The PDK used here is ASAP7 with modified .lib files: the timing, capacitance and power values were changed, while the .lef, .gds and wire RC files are unchanged. All results below are for the modified .lib, and differ from what the original PDK gives.

==> config.mk <==
export PLATFORM = asap7
export DESIGN_NAME = ncpu32k_sram_arbiter
export DESIGN_NICKNAME = d
export VERILOG_FILES = /design/src/rtl/ncpu32k_sram_arbiter.sv
export SDC_FILE = /design/constraint.sdc
export NUM_CORES = 1
export LEC_CHECK = 0
export BUFFER_PORTS_ARGS = -buffer_cell BUFx3_ASAP7_75t_R
export CORE_ASPECT_RATIO = 0.8
export CORE_UTILIZATION = 29
export CORNER = TC
export DETAILED_ROUTE_END_ITERATION = 8
export GPL_TIMING_DRIVEN = 0
export PLACE_DENSITY = 0.82
export SETUP_SLACK_MARGIN = 5.0
export SLEW_MARGIN = 40
export SYNTH_ARGS = -nofsm -noshare
export SYNTH_HDL_FRONTEND = slang
export SYNTH_SLANG_ARGS = --single-unit
export TC_NLDM_LIB_FILES = /design/modified/asap7sc7p5t_AO_RVT_TT_nldm_211120.lib /design/modified/asap7sc7p5t_INVBUF_RVT_TT_nldm_220122.lib /design/modified/asap7sc7p5t_OA_RVT_TT_nldm_211120.lib /design/modified/asap7sc7p5t_SIMPLE_RVT_TT_nldm_211120.lib /design/modified/asap7sc7p5t_SEQ_RVT_TT_nldm_220123.lib
==> constraint.sdc <==
# times in ps, capacitances in fF
create_clock -name clk -period 360 [get_ports clk]
set_clock_uncertainty 5 [all_clocks]
set_input_delay 54 -clock clk [delete_from_list [all_inputs] [get_ports clk]]
set_output_delay 54 -clock clk [all_outputs]
set_load 5 [all_outputs]
==> src/rtl/ncpu32k_sram_arbiter.sv <==
// ncpu32k_sram_arbiter
//   Lets the instruction bus (i_*) and the data bus (d_*) of one ncpu32k core
//   share a single command/response SRAM slave (s_*). Only one transaction is
//   in flight at a time. The response is routed back to the master that
//   issued the command.
//
// Ports
//   clk, rst        clock, asynchronous active-high reset
//   i_A*            ibus command channel (AVALID/AREADY/AADDR/AEXC)
//   i_B*            ibus response channel (BVALID/BREADY/BDATA/BEXC)
//   d_A*            dbus command channel (adds ADATA/AWMSK for writes)
//   d_B*            dbus response channel
//   s_A*            slave command channel (driven by the current owner)
//   s_B*            slave response channel (routed to the current owner)
//
// Configuration
//   NCPU_SRAM_ARB_DPRIO_EN  when defined, dbus wins every simultaneous
//                           request. When undefined, simultaneous requests
//                           are granted round-robin.
module ncpu32k_sram_arbiter #(
  parameter int AW = 32,
  parameter int DW = 32,
  parameter int IW = 32
) (
  input  logic            clk,
  input  logic            rst,
  // ibus
  input  logic            i_AVALID,
  output logic            i_AREADY,
  input  logic [AW-1:0]   i_AADDR,
  input  logic [1:0]      i_AEXC,
  output logic            i_BVALID,
  input  logic            i_BREADY,
  output logic [IW-1:0]   i_BDATA,
  output logic [1:0]      i_BEXC,
  // dbus
  input  logic            d_AVALID,
  output logic            d_AREADY,
  input  logic [AW-1:0]   d_AADDR,
  input  logic [DW-1:0]   d_ADATA,
  input  logic [DW/8-1:0] d_AWMSK,
  input  logic [1:0]      d_AEXC,
  output logic            d_BVALID,
  input  logic            d_BREADY,
  output logic [IW-1:0]   d_BDATA,
  output logic [1:0]      d_BEXC,
  // slave
  output logic            s_AVALID,
  input  logic            s_AREADY,
  output logic [AW-1:0]   s_AADDR,
  output logic [DW-1:0]   s_ADATA,
  output logic [DW/8-1:0] s_AWMSK,
  output logic [1:0]      s_AEXC,
  input  logic            s_BVALID,
  output logic            s_BREADY,
  input  logic [IW-1:0]   s_BDATA,
  input  logic [1:0]      s_BEXC
);

  typedef enum logic [2:0] {
    IDLE,
    LOCK_I,
    LOCK_D,
    RESP_I,
    RESP_D
  } state_t;

  state_t state, state_nxt;
  logic   last, last_nxt;   // 1: the most recent grant went to dbus
  logic   grant_i, grant_d; // arbitration result, meaningful in IDLE only
  logic   sel_i, sel_d;     // which master currently owns the command path

  // Arbitration. A lone requester always wins. On a tie the round-robin
  // build favours the master that was not granted last time.
  always_comb begin
`ifdef NCPU_SRAM_ARB_DPRIO_EN
    grant_d = d_AVALID;
`else
    grant_d = d_AVALID & (~i_AVALID | ~last);
`endif
    grant_i = i_AVALID & ~grant_d;
  end

  // A LOCK state pins the command path to its owner until the slave accepts,
  // so a late request from the other master cannot steal a pending command.
  assign sel_i = ((state == IDLE) & grant_i) | (state == LOCK_I);
  assign sel_d = ((state == IDLE) & grant_d) | (state == LOCK_D);

  always_ff @(posedge clk or posedge rst) begin
    if (rst) begin
      state <= IDLE;
      last  <= 1'b0;
    end else begin
      state <= state_nxt;
      last  <= last_nxt;
    end
  end

  always_comb begin
    state_nxt = state;
    last_nxt  = last;
    case (state)
      IDLE: begin
        if (grant_i) begin
          state_nxt = s_AREADY ? RESP_I : LOCK_I;
          last_nxt  = 1'b0;
        end else if (grant_d) begin
          state_nxt = s_AREADY ? RESP_D : LOCK_D;
          last_nxt  = 1'b1;
        end
      end
      LOCK_I:  if (i_AVALID & s_AREADY) state_nxt = RESP_I;
      LOCK_D:  if (d_AVALID & s_AREADY) state_nxt = RESP_D;
      RESP_I:  if (s_BVALID & i_BREADY) state_nxt = IDLE;
      RESP_D:  if (s_BVALID & d_BREADY) state_nxt = IDLE;
      default: state_nxt = IDLE;
    endcase
  end

  // Command and response muxing. Everything is forced to zero while rst is
  // high so the outputs drop in the same instant the reset is asserted,
  // even if a master is still requesting. A slave response outside the
  // RESP states matches no branch and is therefore blocked.
  always_comb begin
    i_AREADY = 1'b0;
    d_AREADY = 1'b0;
    i_BVALID = 1'b0;
    i_BDATA  = '0;
    i_BEXC   = '0;
    d_BVALID = 1'b0;
    d_BDATA  = '0;
    d_BEXC   = '0;
    s_AVALID = 1'b0;
    s_AADDR  = '0;
    s_ADATA  = '0;
    s_AWMSK  = '0;
    s_AEXC   = '0;
    s_BREADY = 1'b0;
    if (!rst) begin
      if (sel_i) begin
        s_AVALID = i_AVALID;
        s_AADDR  = i_AADDR;
        s_AEXC   = i_AEXC;
        i_AREADY = s_AREADY;
      end else if (sel_d) begin
        s_AVALID = d_AVALID;
        s_AADDR  = d_AADDR;
        s_ADATA  = d_ADATA;
        s_AWMSK  = d_AWMSK;
        s_AEXC   = d_AEXC;
        d_AREADY = s_AREADY;
      end
      if (state == RESP_I) begin
        i_BVALID = s_BVALID;
        i_BDATA  = s_BDATA;
        i_BEXC   = s_BEXC;
        s_BREADY = i_BREADY;
      end else if (state == RESP_D) begin
        d_BVALID = s_BVALID;
        d_BDATA  = s_BDATA;
        d_BEXC   = s_BEXC;
        s_BREADY = d_BREADY;
      end
    end
  end

endmodule

==> asap7_excerpts/config.mk <==
# Some lines of asap7/config.mk
# A value set with ?= is a default, which the design's own settings replace.
export DONT_USE_CELLS          = *x1p*_ASAP7* *xp*_ASAP7*
export DONT_USE_CELLS          += SDF* ICG*
export MIN_ROUTING_LAYER       ?= M2
export MIN_CLK_ROUTING_LAYER   ?= M4
export MAX_ROUTING_LAYER       ?= M7
==> asap7_excerpts/tech.lef <==
# Some lines of asap7/lef/asap7_tech_1x_201209.lef
LAYER M2
  TYPE ROUTING ;
  DIRECTION HORIZONTAL ;
  WIDTH 0.018 ;
  PITCH 0.045 0.036 ;
END M2
LAYER M3
  TYPE ROUTING ;
  DIRECTION VERTICAL ;
  PITCH 0.036 ;
  WIDTH 0.018 ;
END M3
LAYER M4
  TYPE ROUTING ;
  DIRECTION HORIZONTAL ;
  PITCH 0.048 ;
  WIDTH 0.024 ;
END M4
LAYER M5
  TYPE ROUTING ;
  DIRECTION VERTICAL ;
  PITCH 0.048 ;
  WIDTH 0.024 ;
END M5
LAYER M6
  TYPE ROUTING ;
  DIRECTION HORIZONTAL ;
  PITCH 0.064 ;
  WIDTH 0.032 ;
END M6
LAYER M7
  TYPE ROUTING ;
  DIRECTION VERTICAL ;
  PITCH 0.064 ;
  WIDTH 0.032 ;
  TYPE ROUTING ;
  DIRECTION VERTICAL ;
END M7
# Some lines of asap7/lef/asap7sc7p5t_28_R_1x_220121a.lef
SITE asap7sc7p5t
  CLASS CORE ;
  SIZE 0.054 BY 0.270 ;
END asap7sc7p5t
==> asap7_excerpts/setRC.tcl <==
# Some lines of asap7/setRC.tcl
# Resistance in kohm and capacitance in fF, per um of wire. Final timing uses extracted values instead.
set_layer_rc -layer M2 -resistance 4.62311E-02 -capacitance 1.84542E-01
set_layer_rc -layer M3 -resistance 3.63251E-02 -capacitance 1.53955E-01
set_layer_rc -layer M4 -resistance 2.03083E-02 -capacitance 1.89434E-01
set_layer_rc -layer M5 -resistance 1.93005E-02 -capacitance 1.71593E-01
set_layer_rc -layer M6 -resistance 1.18619E-02 -capacitance 1.76146E-01
set_layer_rc -layer M7 -resistance 1.25311E-02 -capacitance 1.47030E-01
set_wire_rc -signal -resistance 3.23151E-02 -capacitance 1.73323E-01
set_wire_rc -clock -resistance 5.13971E-02 -capacitance 1.44549E-01
==> asap7_excerpts/modified/cells.lib <==
/* modified .lib: these are not the original PDK's values */
/* An excerpt, not the whole library; the values are the modified ones that the flow read. Cells:
   for some kinds of gate, the type with the most total area after synthesis of the first run. It
   also covers part of the worst setup path after synthesis of the first run. Some of that path's
   arcs have their delay table, with only the index points near the path's slews and loads. Where
   several tables fit an arc's edges, the slowest sets its delay; tables that set no delay on this
   path are left out. Further tables are examples, with their first few index points only. Units and
   nominal conditions, the same in each file, are given once. Everything else is left out. */
/* /design/modified/asap7sc7p5t_AO_RVT_TT_nldm_211120.lib (modified) */
library (asap7sc7p5t_AO_RVT_TT_nldm_211120) {
  delay_model : table_lookup;
  capacitive_load_unit (1,ff);
  leakage_power_unit : "1pW";
  time_unit : "1ps";
  voltage_unit : "1V";
  nom_voltage : 0.7;
  lu_table_template (delay_template_7x7_x1) {
    variable_1 : input_net_transition;
    variable_2 : total_output_net_capacitance;
  }
  power_lut_template (power_template_7x7_x1) {
    variable_1 : input_transition_time;
    variable_2 : total_output_net_capacitance;
  }
  cell (AO22x1_ASAP7_75t_R) {
    area : 0.13122;
    leakage_power () {
      value : 137.094;
    }
    pin (Y) {
      direction : output;
      function : "(A1 * A2) + (B1 * B2)";
      timing () {
        related_pin : "B1";
        timing_sense : positive_unate;
        timing_type : combinational;
        when : "(!A1 * A2 * B2)";
        cell_fall (delay_template_7x7_x1) {
          index_1 ("20, 40");
          index_2 ("2.88, 5.76");
          values ( \
            "41.3711, 52.1194", \
            "48.0916, 58.8878" \
          );
        }
      }
      internal_power () {
        related_pin : "B2";
        when : "(!A1 * !A2 * B1)";
        rise_power (power_template_7x7_x1) {
          index_1 ("5, 10, 20");
          index_2 ("0.72, 1.44, 2.88");
          values ( \
            "0.0954491, 0.0993609, 0.103063", \
            "0.0928464, 0.096359, 0.100144", \
            "0.0884476, 0.0907597, 0.0942752" \
          );
        }
      }
    }
    pin (A1) {
      direction : input;
      capacitance : 0.302362;
      rise_capacitance : 0.302362;
      fall_capacitance : 0.301916;
    }
    pin (A2) {
      direction : input;
      capacitance : 0.330947;
      rise_capacitance : 0.32745;
      fall_capacitance : 0.330947;
    }
    pin (B1) {
      direction : input;
      capacitance : 0.321515;
      rise_capacitance : 0.321515;
      fall_capacitance : 0.317187;
    }
    pin (B2) {
      direction : input;
      capacitance : 0.342988;
      rise_capacitance : 0.342988;
      fall_capacitance : 0.342824;
    }
  }
}
/* /design/modified/asap7sc7p5t_INVBUF_RVT_TT_nldm_220122.lib (modified) */
library (asap7sc7p5t_INVBUF_RVT_TT_nldm_211120) {
  lu_table_template (delay_template_7x7_x1) {
    variable_1 : input_net_transition;
    variable_2 : total_output_net_capacitance;
  }
  cell (BUFx12f_ASAP7_75t_R) {
    area : 0.26244;
    leakage_power () {
      value : 1530.68;
    }
    pin (Y) {
      direction : output;
      function : "A";
    }
    pin (A) {
      direction : input;
      capacitance : 1.99145;
      rise_capacitance : 1.99145;
      fall_capacitance : 1.9902;
    }
  }
  cell (BUFx3_ASAP7_75t_R) {
    area : 0.08748;
    pin (Y) {
      direction : output;
      function : "A";
      timing () {
        related_pin : "A";
        timing_sense : positive_unate;
        timing_type : combinational;
        cell_fall (delay_template_7x7_x1) {
          index_1 ("10, 20");
          index_2 ("2.88, 5.76");
          values ( \
            "35.5799, 42.0798", \
            "41.929, 48.3929" \
          );
        }
      }
    }
    pin (A) {
      direction : input;
      capacitance : 0.535152;
      rise_capacitance : 0.535152;
      fall_capacitance : 0.535131;
    }
  }
  cell (INVx1_ASAP7_75t_R) {
    area : 0.04374;
    leakage_power () {
      value : 86.97;
    }
    pin (Y) {
      direction : output;
      function : "!A";
      timing () {
        related_pin : "A";
        timing_sense : negative_unate;
        timing_type : combinational;
        cell_rise (delay_template_7x7_x1) {
          index_1 ("5, 10, 20");
          index_2 ("0.72, 1.44, 2.88");
          values ( \
            "6.90715, 9.84125, 15.5755", \
            "8.69936, 11.6159, 17.3129", \
            "11.5932, 15.2686, 21.1646" \
          );
        }
      }
    }
    pin (A) {
      direction : input;
      capacitance : 0.51454;
      rise_capacitance : 0.51454;
      fall_capacitance : 0.514307;
    }
  }
}
/* /design/modified/asap7sc7p5t_OA_RVT_TT_nldm_211120.lib (modified) */
library (asap7sc7p5t_OA_RVT_TT_nldm_211120) {
  lu_table_template (delay_template_7x7_x1) {
    variable_1 : input_net_transition;
    variable_2 : total_output_net_capacitance;
  }
  cell (OA211x2_ASAP7_75t_R) {
    area : 0.11664;
    leakage_power () {
      value : 220.24;
    }
    pin (Y) {
      direction : output;
      function : "(A1 * B * C) + (A2 * B * C)";
      timing () {
        related_pin : "B";
        timing_sense : positive_unate;
        timing_type : combinational;
        when : "(A1 * A2 * C)";
        cell_fall (delay_template_7x7_x1) {
          index_1 ("10, 20, 40, 80");
          index_2 ("1.44, 2.88");
          values ( \
            "41.2556, 45.7835", \
            "44.9521, 49.4581", \
            "53.4551, 57.9015", \
            "69.0565, 73.6262" \
          );
        }
      }
    }
    pin (A1) {
      direction : input;
      capacitance : 0.390474;
      rise_capacitance : 0.386498;
      fall_capacitance : 0.390474;
    }
    pin (A2) {
      direction : input;
      capacitance : 0.413526;
      rise_capacitance : 0.413321;
      fall_capacitance : 0.413526;
    }
    pin (B) {
      direction : input;
      capacitance : 0.31505;
      rise_capacitance : 0.31505;
      fall_capacitance : 0.310039;
    }
    pin (C) {
      direction : input;
      capacitance : 0.323563;
      rise_capacitance : 0.323563;
      fall_capacitance : 0.316685;
    }
  }
}
/* /design/modified/asap7sc7p5t_SIMPLE_RVT_TT_nldm_211120.lib (modified) */
library (asap7sc7p5t_SIMPLE_RVT_TT_nldm_211120) {
  lu_table_template (delay_template_7x7_x1) {
    variable_1 : input_net_transition;
    variable_2 : total_output_net_capacitance;
  }
  power_lut_template (power_template_7x7_x1) {
    variable_1 : input_transition_time;
    variable_2 : total_output_net_capacitance;
  }
  cell (AND2x2_ASAP7_75t_R) {
    area : 0.08748;
    pin (Y) {
      direction : output;
      function : "(A * B)";
      timing () {
        related_pin : "B";
        timing_sense : positive_unate;
        timing_type : combinational;
        cell_fall (delay_template_7x7_x1) {
          index_1 ("40, 80, 160");
          index_2 ("1.44, 2.88, 5.76");
          values ( \
            "52.7237, 58.1935, 67.2449", \
            "68.283, 74.1102, 83.6842", \
            "90.1249, 96.6398, 106.917" \
          );
        }
      }
    }
    pin (A) {
      direction : input;
      capacitance : 0.405994;
      rise_capacitance : 0.405994;
      fall_capacitance : 0.394887;
    }
    pin (B) {
      direction : input;
      capacitance : 0.44211;
      rise_capacitance : 0.441861;
      fall_capacitance : 0.44211;
    }
  }
  cell (AND3x1_ASAP7_75t_R) {
    area : 0.08748;
    leakage_power () {
      value : 108.821;
    }
    pin (Y) {
      direction : output;
      function : "(A * B * C)";
      internal_power () {
        related_pin : "C";
        rise_power (power_template_7x7_x1) {
          index_1 ("5, 10, 20");
          index_2 ("0.72, 1.44");
          values ( \
            "0.0913423, 0.0953268", \
            "0.0883386, 0.0921405", \
            "0.0839104, 0.0873598" \
          );
        }
      }
    }
    pin (A) {
      direction : input;
      capacitance : 0.495394;
      rise_capacitance : 0.494846;
      fall_capacitance : 0.495394;
    }
    pin (B) {
      direction : input;
      capacitance : 0.464533;
      rise_capacitance : 0.464533;
      fall_capacitance : 0.454525;
    }
    pin (C) {
      direction : input;
      capacitance : 0.463924;
      rise_capacitance : 0.463924;
      fall_capacitance : 0.452993;
    }
  }
  cell (NAND2x1_ASAP7_75t_R) {
    area : 0.08748;
    leakage_power () {
      value : 176.997;
    }
    pin (Y) {
      direction : output;
      function : "(!A) + (!B)";
      timing () {
        related_pin : "A";
        timing_sense : negative_unate;
        timing_type : combinational;
        cell_rise (delay_template_7x7_x1) {
          index_1 ("5, 10, 20");
          index_2 ("0.72, 1.44, 2.88");
          values ( \
            "15.9807, 20.5456, 29.4491", \
            "18.6225, 23.3372, 32.2109", \
            "24.2561, 28.8819, 37.8657" \
          );
        }
      }
    }
    pin (A) {
      direction : input;
      capacitance : 0.762441;
      rise_capacitance : 0.762441;
      fall_capacitance : 0.734558;
    }
    pin (B) {
      direction : input;
      capacitance : 0.762555;
      rise_capacitance : 0.761409;
      fall_capacitance : 0.762555;
    }
  }
  cell (NOR2x2_ASAP7_75t_R) {
    area : 0.1458;
    leakage_power () {
      value : 326.611;
    }
    pin (Y) {
      direction : output;
      function : "(!A * !B)";
      timing () {
        related_pin : "A";
        timing_sense : negative_unate;
        timing_type : combinational;
        cell_rise (delay_template_7x7_x1) {
          index_1 ("5, 10, 20");
          index_2 ("1.44, 2.88, 5.76");
          values ( \
            "10.5557, 13.7931, 20.1627", \
            "12.2437, 15.5021, 21.9035", \
            "14.9064, 18.5459, 24.9956" \
          );
        }
      }
    }
    pin (A) {
      direction : input;
      capacitance : 2.2011;
      rise_capacitance : 2.12341;
      fall_capacitance : 2.2011;
    }
    pin (B) {
      direction : input;
      capacitance : 2.33795;
      rise_capacitance : 2.33795;
      fall_capacitance : 2.32961;
    }
  }
  cell (OR3x1_ASAP7_75t_R) {
    area : 0.08748;
    leakage_power () {
      value : 198.561;
    }
    pin (Y) {
      direction : output;
      function : "(A) + (B) + (C)";
      timing () {
        related_pin : "A";
        timing_sense : positive_unate;
        timing_type : combinational;
        cell_rise (delay_template_7x7_x1) {
          index_1 ("5, 10, 20");
          index_2 ("0.72, 1.44");
          values ( \
            "18.8927, 23.2383", \
            "21.2722, 25.6096", \
            "25.3547, 29.7026" \
          );
        }
      }
    }
    pin (A) {
      direction : input;
      capacitance : 0.680235;
      rise_capacitance : 0.680235;
      fall_capacitance : 0.677824;
    }
    pin (B) {
      direction : input;
      capacitance : 0.636021;
      rise_capacitance : 0.623004;
      fall_capacitance : 0.636021;
    }
    pin (C) {
      direction : input;
      capacitance : 0.63635;
      rise_capacitance : 0.622119;
      fall_capacitance : 0.63635;
    }
  }
  cell (TIEHIx1_ASAP7_75t_R) {
    area : 0.04374;
    leakage_power () {
      value : 1.62214;
    }
    pin (H) {
      direction : output;
      function : "1";
    }
  }
  cell (XNOR2x2_ASAP7_75t_R) {
    area : 0.16038;
    leakage_power () {
      value : 447.055;
    }
    pin (Y) {
      direction : output;
      function : "(A * B) + (!A * !B)";
      timing () {
        related_pin : "A";
        timing_sense : positive_unate;
        timing_type : combinational;
        when : "B";
        cell_rise (delay_template_7x7_x1) {
          index_1 ("5, 10, 20");
          index_2 ("1.44, 2.88");
          values ( \
            "30.1645, 35.2553", \
            "31.755, 36.845", \
            "34.8517, 39.9249" \
          );
        }
      }
    }
    pin (A) {
      direction : input;
      capacitance : 1.00183;
      rise_capacitance : 0.997445;
      fall_capacitance : 1.00183;
    }
    pin (B) {
      direction : input;
      capacitance : 0.968558;
      rise_capacitance : 0.968558;
      fall_capacitance : 0.860843;
    }
  }
}
/* /design/modified/asap7sc7p5t_SEQ_RVT_TT_nldm_220123.lib (modified) */
library (asap7sc7p5t_SEQ_RVT_TT_nldm_220123) {
  lu_table_template (delay_template_7x7) {
    variable_1 : input_net_transition;
    variable_2 : total_output_net_capacitance;
  }
  power_lut_template (passive_power_template_7x1) {
    variable_1 : input_transition_time;
  }
  cell (DFFASRHQNx1_ASAP7_75t_R) {
    area : 0.37908;
    leakage_power () {
      value : 637.707;
    }
    pin (QN) {
      direction : output;
      function : "IQN";
      timing () {
        related_pin : "CLK";
        timing_sense : non_unate;
        timing_type : rising_edge;
        cell_fall (delay_template_7x7) {
          index_1 ("5, 10");
          index_2 ("2.88, 5.76");
          values ( \
            "81.3315, 97.5808", \
            "83.4239, 99.6731" \
          );
        }
      }
    }
    pin (CLK) {
      direction : input;
      capacitance : 0.356432;
      rise_capacitance : 0.356432;
      fall_capacitance : 0.355044;
      internal_power () {
        when : "(!D * !RESETN * !SETN * !QN)";
        rise_power (passive_power_template_7x1) {
          index_1 ("5, 10, 20");
          values ( \
            "0.277695, 0.274672, 0.269597" \
          );
        }
      }
    }
    pin (D) {
      direction : input;
      capacitance : 0.432493;
      rise_capacitance : 0.432493;
      fall_capacitance : 0.430241;
    }
    pin (RESETN) {
      direction : input;
      capacitance : 0.569638;
      rise_capacitance : 0.569638;
      fall_capacitance : 0.567739;
    }
    pin (SETN) {
      direction : input;
      capacitance : 0.831176;
      rise_capacitance : 0.829475;
      fall_capacitance : 0.831176;
    }
    ff (IQN,IQNN) {
      clear : "!SETN";
      clocked_on : "CLK";
      next_state : "!D";
      preset : "!RESETN";
    }
  }
}
Results with the modified .lib:
Word-level counts from Yosys, hierarchy flattened
Cells that the tools add are included.
Word-level totals
  logic and storage cells: 78
  output and inout port bits: 144
  input bits: 146
  bits in registers: 4
Operators by class
  muxes and demuxes: 49
  reduce and logical (&&, ||, !) cells: 4
  bitwise logic cells: 14
  equal/unequal tests: 9
Operators by type and width (count)
  $mux 32: 11
  $mux 3: 7
  $mux 1: 18
  $mux 2: 9
  $pmux 3 s5: 1
  $mux 4: 3
  $and 1x1->1: 8
  $eq 3x2->1 const B: 2
  $reduce_and 5->1: 1
  $ne 2x1->1 const B: 2
  $ne 2x2->1 const B: 2
  $eq 3x1->1 const B: 1
  $eq 3x3->1 const B: 1
  $logic_not 3->1: 1
  $ne 3x3->1 const B: 1
  $not 1->1: 3
  $or 1x1->1: 3
  $reduce_and 2->1: 1
  $reduce_bool 2->1: 1

Longest topological paths before layout
Gate-level depths: netlist of the first run.
  depth after elaboration: 9
  gate-level depth with buffers: 7
  gate-level depth less buffers: 5

Worst setup path before layout of the first run
No wires, ideal clock.
  kind: register to output
  start: register state[0]
  end: output s_AADDR[10]
  stages on the path, launching flop included: 6
  data required time: 301.0 ps
  setup slack: -23.1 ps
  data arrival time: 324.1 ps
  buffers on the path: 2
  path through: DFFASRHQNx1 > AND2x2 > OA211x2 > BUFx12f > BUFx3 > AO22x1
On the way
  word-level cells in the longest chain between the ends: 6
  elaborated cells on any way between the ends: 10
  classes of those cells: 2 x eq/ne; 3 x mux; 4 x bitwise; 1 x reduce/logical
Ends and longest elaborated chain
  start: declaration: line 68  | state_t state, state_nxt;
  start signal: assignment: line 94  | state <= state_nxt;
  $logic_not 3->1: line 86, 87
  $and 1x1->1: line 87  | assign sel_d = ((state == IDLE) & grant_d) | (state == LOCK_D);
  $or 1x1->1: line 87
  $mux 32: line 145  | end else if (sel_d) begin
  $mux 32 (*): line 140  | if (sel_i) begin
  $mux 32 (*): line 139  | if (!rst) begin
  end: declaration: line 50  | output logic [AW-1:0] s_AADDR,
Mark *: on every way between the ends. The rest lies on a longest branch, timed or not.

Worst setup path after layout of the first run
  start: register state[1]
  end: output d_BDATA[19]
On the way
  word-level cells in the longest chain between the ends: 4
  elaborated cells on any way between the ends: 5
  classes of those cells: 2 x eq/ne; 3 x mux
Ends and longest elaborated chain
  $eq 3x3->1: line 158  | end else if (state == RESP_D) begin
  $mux 32: line 158
  $mux 32 (*): line 153  | if (state == RESP_I) begin
  $mux 32 (*): line 139
  end: declaration: line 45  | output logic [IW-1:0] d_BDATA,
Marks and branches as above.

The excerpt's cells in the synthesized netlist of the first run
Instances and area
  AND3x1: count 73, total area 6.386 um^2
  AO22x1: count 35, total area 4.593 um^2
  DFFASRHQNx1: count 4, total area 1.516 um^2
  BUFx12f: count 4, total area 1.050 um^2
  BUFx3: count 7, total area 0.612 um^2
  AND2x2: count 5, total area 0.437 um^2
  OA211x2: count 3, total area 0.350 um^2
  INVx1: count 7, total area 0.306 um^2
  NAND2x1: count 3, total area 0.262 um^2
  XNOR2x2: count 1, total area 0.160 um^2
  NOR2x2: count 1, total area 0.146 um^2
  OR3x1: count 1, total area 0.087 um^2
  TIEHIx1: count 1, total area 0.044 um^2
  other types (14): count 67, total area 8.529 um^2
  all cells: count 212, total area 24.480 um^2

Worst setup path after synthesis of the first run, arc by arc
No wires, ideal clock.
Launch
  kind: register to output
  clock arrival at the launching flip-flop: 0.0 ps
Arc by arc
  DFFASRHQNx1: timing arc CLK->QN, edge in and out rise->fall, slew at the input 0.0 ps, fanout 7, load capacitance 3.74 fF, arc delay 84.1 ps, output arrival 84.1 ps
  AND2x2: timing arc B->Y, edge in and out fall->fall, slew at the input 52.8 ps, fanout 5, load capacitance 2.10 fF, arc delay 60.3 ps, output arrival 144.4 ps
  OA211x2: timing arc B->Y, edge in and out fall->fall, slew at the input 23.0 ps, fanout 1, load capacitance 1.99 fF, arc delay 48.0 ps, output arrival 192.4 ps
  BUFx12f: timing arc A->Y, edge in and out fall->fall, slew at the input 19.6 ps, fanout 9, load capacitance 9.48 fF, arc delay 39.8 ps, output arrival 232.2 ps
  BUFx3: timing arc A->Y, edge in and out fall->fall, slew at the input 19.1 ps, fanout 10, load capacitance 3.29 fF, arc delay 42.3 ps, output arrival 274.4 ps
  AO22x1: timing arc B1->Y, edge in and out fall->fall, slew at the input 21.2 ps, fanout 1, load capacitance 5.00 fF, arc delay 49.7 ps, output arrival 324.1 ps
At the end point
  data arrival time: 324.1 ps
  data required time: 301.0 ps
  setup slack: -23.1 ps

Results with the modified .lib:
==> impl_metrics.py, run 1 <==
metrics = {
    "status": {
        "status": "finished with violations",
        "violations": "negative setup slack",
    },
    "die": {
        "rows": 30,
        "boundaryPins": 290,
        "fp.coreArea_sq_um": 82.7,
        "start_util_pct": 29.6,
        "die_y_microns": 10.2,
        "die_w_microns": 12.3,
        "dieArea_sq_um": 125,
    },
    "global_routing": {
        "grt_pass1_wl_mm": 2.10,
        "gr-total-overflow": 0,
        "grt.total_usage_pct": 13.6,
        "grt_start_max_net_pins": 14,
        "grt_pass1_vias": 3901,
    },
    "pwr": {
        "pwr-share-comb_pct": 94.6,
        "vdd_drop_max_mv": 6.24,
        "power_frac_clock_pct": 1.8,
        "power.internal_uw": 562,
        "switching_share_pct": 37.2,
        "p_leak_uw": 0.182,
        "power.density_nw_per_um2": 12700,
        "p_seq_share_pct": 3.6,
        "power.net_switching_uw": 334,
    },
    "synthesis": {
        "synth-seq-cells": 4,
        "synth_comb_area_leader": "simple AND/OR/NAND/NOR gates",
        "synth_ff_type": "DFFASRHQNx1",
        "yosys.area_share.simple_pct": 51.6,
        "ys_types": 27,
        "synth_fa_ha_area_share_pct": 0,
        "syn_inst": 212,
        "synthArstFlopShare_pct": 100,
        "syn_area_sq_um": 24.5,
        "synth_compound_area_share_pct": 26.5,
        "ys_warn_count": 1,
        "ys_seq_area_share_pct": 6.19,
        "synth_xor_xnor_area_share_pct": 0.655,
        "synth_area_per_cell_sq_um": 0.115,
    },
    "routing": {
        "vias": 3896,
        "drt-vias-per-instance": 6.71,
        "wl_m3_microns": 699,
        "route.m4.wl_microns": 180,
        "dr.first_iter.drc_count": 38,
        "postRouteAntennaNets": 0,
        "post_drt_wl_per_cell_microns": 2.71,
        "drt_first_pass_iters": 4,
        "drc_errors": 0,
        "wl_m2_microns": 456,
        "wirelength_mm": 1.58,
    },
    "setup_path": {
        "path_cells": "AND3x1 > BUFx6f > BUFx12f > AND3x4 > BUFx6f",
        "crit_top_cell": "BUFx6f",
        "cp_data_arrival_time_ps": 416,
        "endpoint_kind": "output port",
        "slowest_delay_ps": 97,
        "cp-start-kind": "flip-flop",
        "slowest_stage": "DFFASRHQNx1",
        "required_ps": 301,
        "crit_type": "flip-flop to output port",
        "worst-path-max-fanout": 10,
        "critPathTopFamily": "buffers and inverters",
        "cp_num_buf_inv": 3,
    },
    "final_layout": {
        "stdcell_area_sq_um": 70.4,
        "postLayoutCoreUtil_pct": 85.1,
        "final_layout_size_suffix_gt1_share_pct": 91.7,
        "antenna_cells": 0,
        "area_growth_pct": 187,
        "nets": 669,
        "num-fill-cells": 326,
        "instances_no_fill": 581,
    },
    "clocking": {
        "clock_latency_ps": 63,
        "cts_sinks": 4,
        "h-tree-depth": 1,
        "cts.clk_slew.worst_paths_ps": 15,
        "clk_path_buf_depth": 2,
        "cts_tree": "done",
        "cts_made_buffers": 3,
        "holdBufCountCts": 0,
        "cts-root-buf": "BUFx2",
    },
    "placed_design": {
        "placed_cell_area_sq_um": 60.1,
        "placed_cells": 564,
        "gp_congestion": 0.553,
        "hpwl_mm": 1.19,
        "portBuffers": 289,
    },
    "timing": {
        "period_needed_ps": 475,
        "relSlewSlack_pct": 68.0,
        "drv_slew": 0,
        "rsz0062_at_grt": "true",
        "worstMarginPinSlew_ps": 102,
        "hold_viol": 0,
        "setup_viol": 146,
        "worst_slack_ps": -115,
        "max_freq_mhz": 2100,
        "fin_crit_sh_pct": 132,
        "setup_tns_ps": -15434,
    },
    "worst_hold_path": {
        "min_path_type": "input pin to flip-flop",
    },
    "job": {
        "maxCapViolations": 0,
    },
}
==> metal layers <==
layer / up-vias / share of wire [%] / global-route usage, %
M3: 358 / 44 / 26.3
M7: - / 0 / 0
M4: 230 / 11 / 6.29
M1: 1391 / - / -
M6: 6 / 0 / 0
M2: 1905 / 29 / 24.3
M5: 6 / 15 / 10.2
==> worst register-to-register path: stages, from the launching register on <==
cell and delay (ps):
DFFASRHQNx1 99, INVx3 19, AND3x1 48, BUFx6f 46, BUFx6f 38, AO221x2 41
NOR2x2 20, BUFx6f 35, AOI21x1 12
==> synth_stat cells (4+ instances only) <==
library cell	count	area (sq um)
AND2x2	5	0.437
AND2x4	35	5.10
AND3x1	73	6.39
AO22x1	35	4.59
BUFx12f	4	1.05
BUFx2	10	0.729
BUFx3	7	0.612
BUFx6f	6	0.875
DFFASRHQNx1	4	1.52
INVx1	7	0.306
==> metrics by stage <==
step / total power [uW] / worst slack, ps / hold slack, ps
after global routing: 918 / -125 / 27.2
after global placement: 704 / -62.3 / 67.6
final: 896 / -115 / 30.2
after CTS: 816 / -114 / 30.0
after floorplan: 479 / -14.3 / 63.8
after detailed placement: 708 / -62.7 / 69.8
==> layout make-up <==
cell class	instances	area, sq um	area share (%)
buffer	26	4.62	6.57
inverter	8	0.379	0.539
multi-input combinational	173	26.9	38.2
tie	4	0.175	0.249
tap	60	1.75	2.49
clock buffer	3	0.219	0.311
sequential	4	1.52	2.15
timing repair buffer	303	34.8	49.5
==> layout by cell type, fill, tap and decap left out, drive strengths merged, types with 2 or more instances in the layout <==
cell type / instances
AO22: 36
DFFASRHQN: 4
AO21: 3
AND2: 40
AND4: 2
OA21: 3
NAND2: 3
BUF: 332
AOI211: 2
OA211: 3
TIEHI: 4
INV: 8
AND3: 73
==> sequential cells by signal, summed over array words and instances (netlist names) <==
signal,cells
state,3
last,1
==> power by group through the flow <==
stage	clock network, uW	logic, uW	registers (uW)
2_1_floorplan	0	447	32.3
3_3_place_gp	0	670	33.6
3_5_place_dp	0	674	34.0
4_1_cts	16.0	767	32.3
5_1_grt	17.3	867	33.1
6_report	16.1	848	32.5
==> worst paths after layout <==
path | from | end | slack [ps] | cells after the start
max | state[1]$_DFFE_PP0P_ | d_BDATA[19] | -115 | 5
min | d_BREADY | state[2]$_DFFE_PP0P_ | 30 | 3
max reg2reg | state[1]$_DFFE_PP0P_ | state[1]$_DFFE_PP0P_ | -23 | 8
min reg2reg | last$_DFFE_PP0P_ | last$_DFFE_PP0P_ | 69 | 1
max in group asynchronous | rst | state[1]$_DFFE_PP0P_ | 233 | 3
min in group asynchronous | rst | state[2]$_DFFE_PP0P_ | 78 | 3
==> logic make-up after synthesis <==
kind of cell,after synthesis
simple gates,120
compound gates,51
xor+xnor,1
buf+inv,35
flops,4
other cells,1
==> timing repair <==
item | CTS | global route
resized for setup | 188 | 90
hold endpoints to repair | 0 | 0
endpoints found under the setup margin | 145 | 147
cloned | 2 | 3
setup buffers | 9 | 1
pin swaps | 15 | 11
Note: power is estimated with default switching activity, not from simulation.
==> run 2: changes to the inputs <==
Settings changed: CELL_PAD_IN_SITES_DETAIL_PLACEMENT set to 0, CELL_PAD_IN_SITES_GLOBAL_PLACEMENT set to 1, CORE_UTILIZATION 29 to 20, PLACE_DENSITY 0.82 to 0.86.
Clock period 360 ps to 545 ps, I/O delays scaled along.
Results with the modified .lib:
==> run 2 against run 1 <==
The run now ends clean; sequential power fell by 35%; power fell by 51%; via count fell by 8.5%; critical path depth rose by 1; critical path type unchanged.
==> impl_metrics.py, run 2 (same netlist as run 1, synthesis figures left out) <==
metrics = {
    "status": {
        "status": "finished, final reports clean",
    },
    "clocking": {
        "cts_sinks": 4,
        "clock_latency_ps": 79,
        "cts_made_buffers": 3,
        "clk_path_buf_depth": 2,
        "holdBufCountCts": 0,
        "h-tree-depth": 1,
        "cts_tree": "done",
        "cts-root-buf": "BUFx4",
        "cts.clk_slew.worst_paths_ps": 16,
    },
    "die": {
        "die_y_microns": 11.9,
        "dieArea_sq_um": 171,
        "boundaryPins": 290,
        "rows": 36,
        "die_w_microns": 14.4,
        "fp.coreArea_sq_um": 120,
        "start_util_pct": 20.5,
    },
    "routing": {
        "drt_first_pass_iters": 4,
        "wirelength_mm": 1.26,
        "dr.first_iter.drc_count": 55,
        "post_drt_wl_per_cell_microns": 2.17,
        "postRouteAntennaNets": 0,
        "vias": 3564,
        "drc_errors": 0,
        "drt-vias-per-instance": 6.12,
    },
    "final_layout": {
        "final_cell_mix": "BUFx3, AND3x1, AND2x4",
        "largest_register_ff_count": 3,
        "area_growth_pct": 115,
        "antenna_cells": 0,
        "top_register": "state",
        "nets": 658,
        "final_layout_size_suffix_gt1_share_pct": 73.1,
        "stdcell_area_sq_um": 52.7,
        "instances_no_fill": 582,
        "layout_commonest_cell": "BUFx3",
        "reg_top3": "state: 3 flops, last: 1 flops",
    },
    "timing": {
        "rsz0062_at_grt": "true",
        "relSlewSlack_pct": 70.6,
        "drv_slew": 0,
        "setup_viol": 0,
        "fin_crit_sh_pct": 97.2,
        "max_freq_mhz": 1890,
        "worstMarginPinSlew_ps": 94.2,
        "hold_viol": 0,
        "period_needed_ps": 530,
        "setup_tns_ps": 0,
        "hold_slack_ps": 56.3,
    },
    "setup_path": {
        "timing.rr.start": "state[1]$_DFFE_PP0P_",
        "r2r_cells": 7,
        "regToRegSetupSlack_ps": 199,
        "startpoint": "state[2]$_DFFE_PP0P_",
        "endpoint_kind": "output port",
        "cp-start-kind": "flip-flop",
        "worst-path-max-fanout": 10,
        "crit_type": "flip-flop to output port",
        "required_ps": 458,
        "timing.rr.end": "state[2]$_DFFE_PP0P_",
        "cp_data_arrival_time_ps": 443,
    },
    "placed_design": {
        "placed_cells": 576,
        "portBuffers": 289,
        "hpwl_mm": 1.14,
        "placed_cell_area_sq_um": 52.0,
        "gp_congestion": 0.571,
    },
    "global_routing": {
        "grt_pass1_vias": 3645,
        "grt_start_max_net_pins": 14,
        "gr-total-overflow": 0,
        "grt_pass1_wl_mm": 1.82,
        "grt.total_usage_pct": 8.23,
    },
    "pwr": {
        "power.density_nw_per_um2": 8340,
        "p_leak_uw": 0.112,
        "vdd_drop_max_mv": 1.82,
    },
    "worst_hold_path": {
        "worstHoldStart": "d_AVALID",
        "hold_end": "last$_DFFE_PP0P_",
        "min_path_type": "input pin to flip-flop",
        "hold_path_depth": 4,
    },
    "job": {
        "maxCapViolations": 0,
    },
}
==> run 2: cell types whose count changed in the layout (fill, tap and decap cells not counted), moves of 2 or more <==
cell     delta
BUFx4       +3
AND3x1     +60
AND3x4     -58
AND3x2      -2
AO22x2     -35
BUFx2       -3
BUFx3     +136
BUFx12f    -11
AO22x1     +35
BUFx4f      -2
BUFx6f    -133
==> run 2: routing by layer <==
layer  wire [microns]  vias up  global-route usage [%]
M5                215        0                    6.01
M7                  0        -                       0
M1                  -     1366                       -
M4                159      221                    4.93
M3                488      353                    14.5
M2                398     1624                    15.6
M6                  0        0                       0
==> run 2: repair_timing <==
action | CTS | global route
endpoints found under the setup margin | 50 | 37
setup buffers | 1 | 2
gates resized for setup | 1 | 3
cloned | 0 | 0
==> run 2: worst max-delay path by stage <==
stage	cells after the start	slack, ps	to
6_report	6	15	s_ADATA[27]
5_1_grt	6	5	s_AADDR[16]
4_1_cts	5	11	s_AADDR[16]
3_5_place_dp	7	79	s_AADDR[16]
3_3_place_gp	7	83	s_AADDR[16]
2_1_floorplan	5	134	s_AADDR[10]
==> run 2: cell type report <==
type | instances | area [sq um]
fill | 616 | 67.0
tie | 4 | 0.175
buffer | 27 | 3.31
sequential | 4 | 1.52
clock buffer | 3 | 0.306
tap | 72 | 2.10
inverter | 8 | 0.379
multi-input combinational | 172 | 19.3
timing repair buffer | 292 | 25.5
==> run 2: critical path: stages (launching register included) <==
cell	delay, ps
DFFASRHQNx1	89
AND2x4	58
OA211x2	46
BUFx12f	40
BUFx6f	44
AND2x4	40
BUFx3	42
==> run 2: metrics by stage <==
step                total power [uW]  setup WS (ps)  util [%]
finish                           439           15.2      44.0
global route                     452           4.61      44.0
CTS                              437           10.8      43.8
detailed placement               417           79.5      43.4
global placement                 415           82.7      43.4
floorplan                        267            134         -
==> run 2: power breakdown <==
| part | leakage, uW | internal [uW] | switching, uW |
|---|---|---|---|
| clock | 0.000670 | 13.6 | 2.56 |
| sequential | 0.00150 | 15.4 | 5.61 |
| combinational | 0.110 | 223 | 179 |
| total | 0.112 | 252 | 187 |
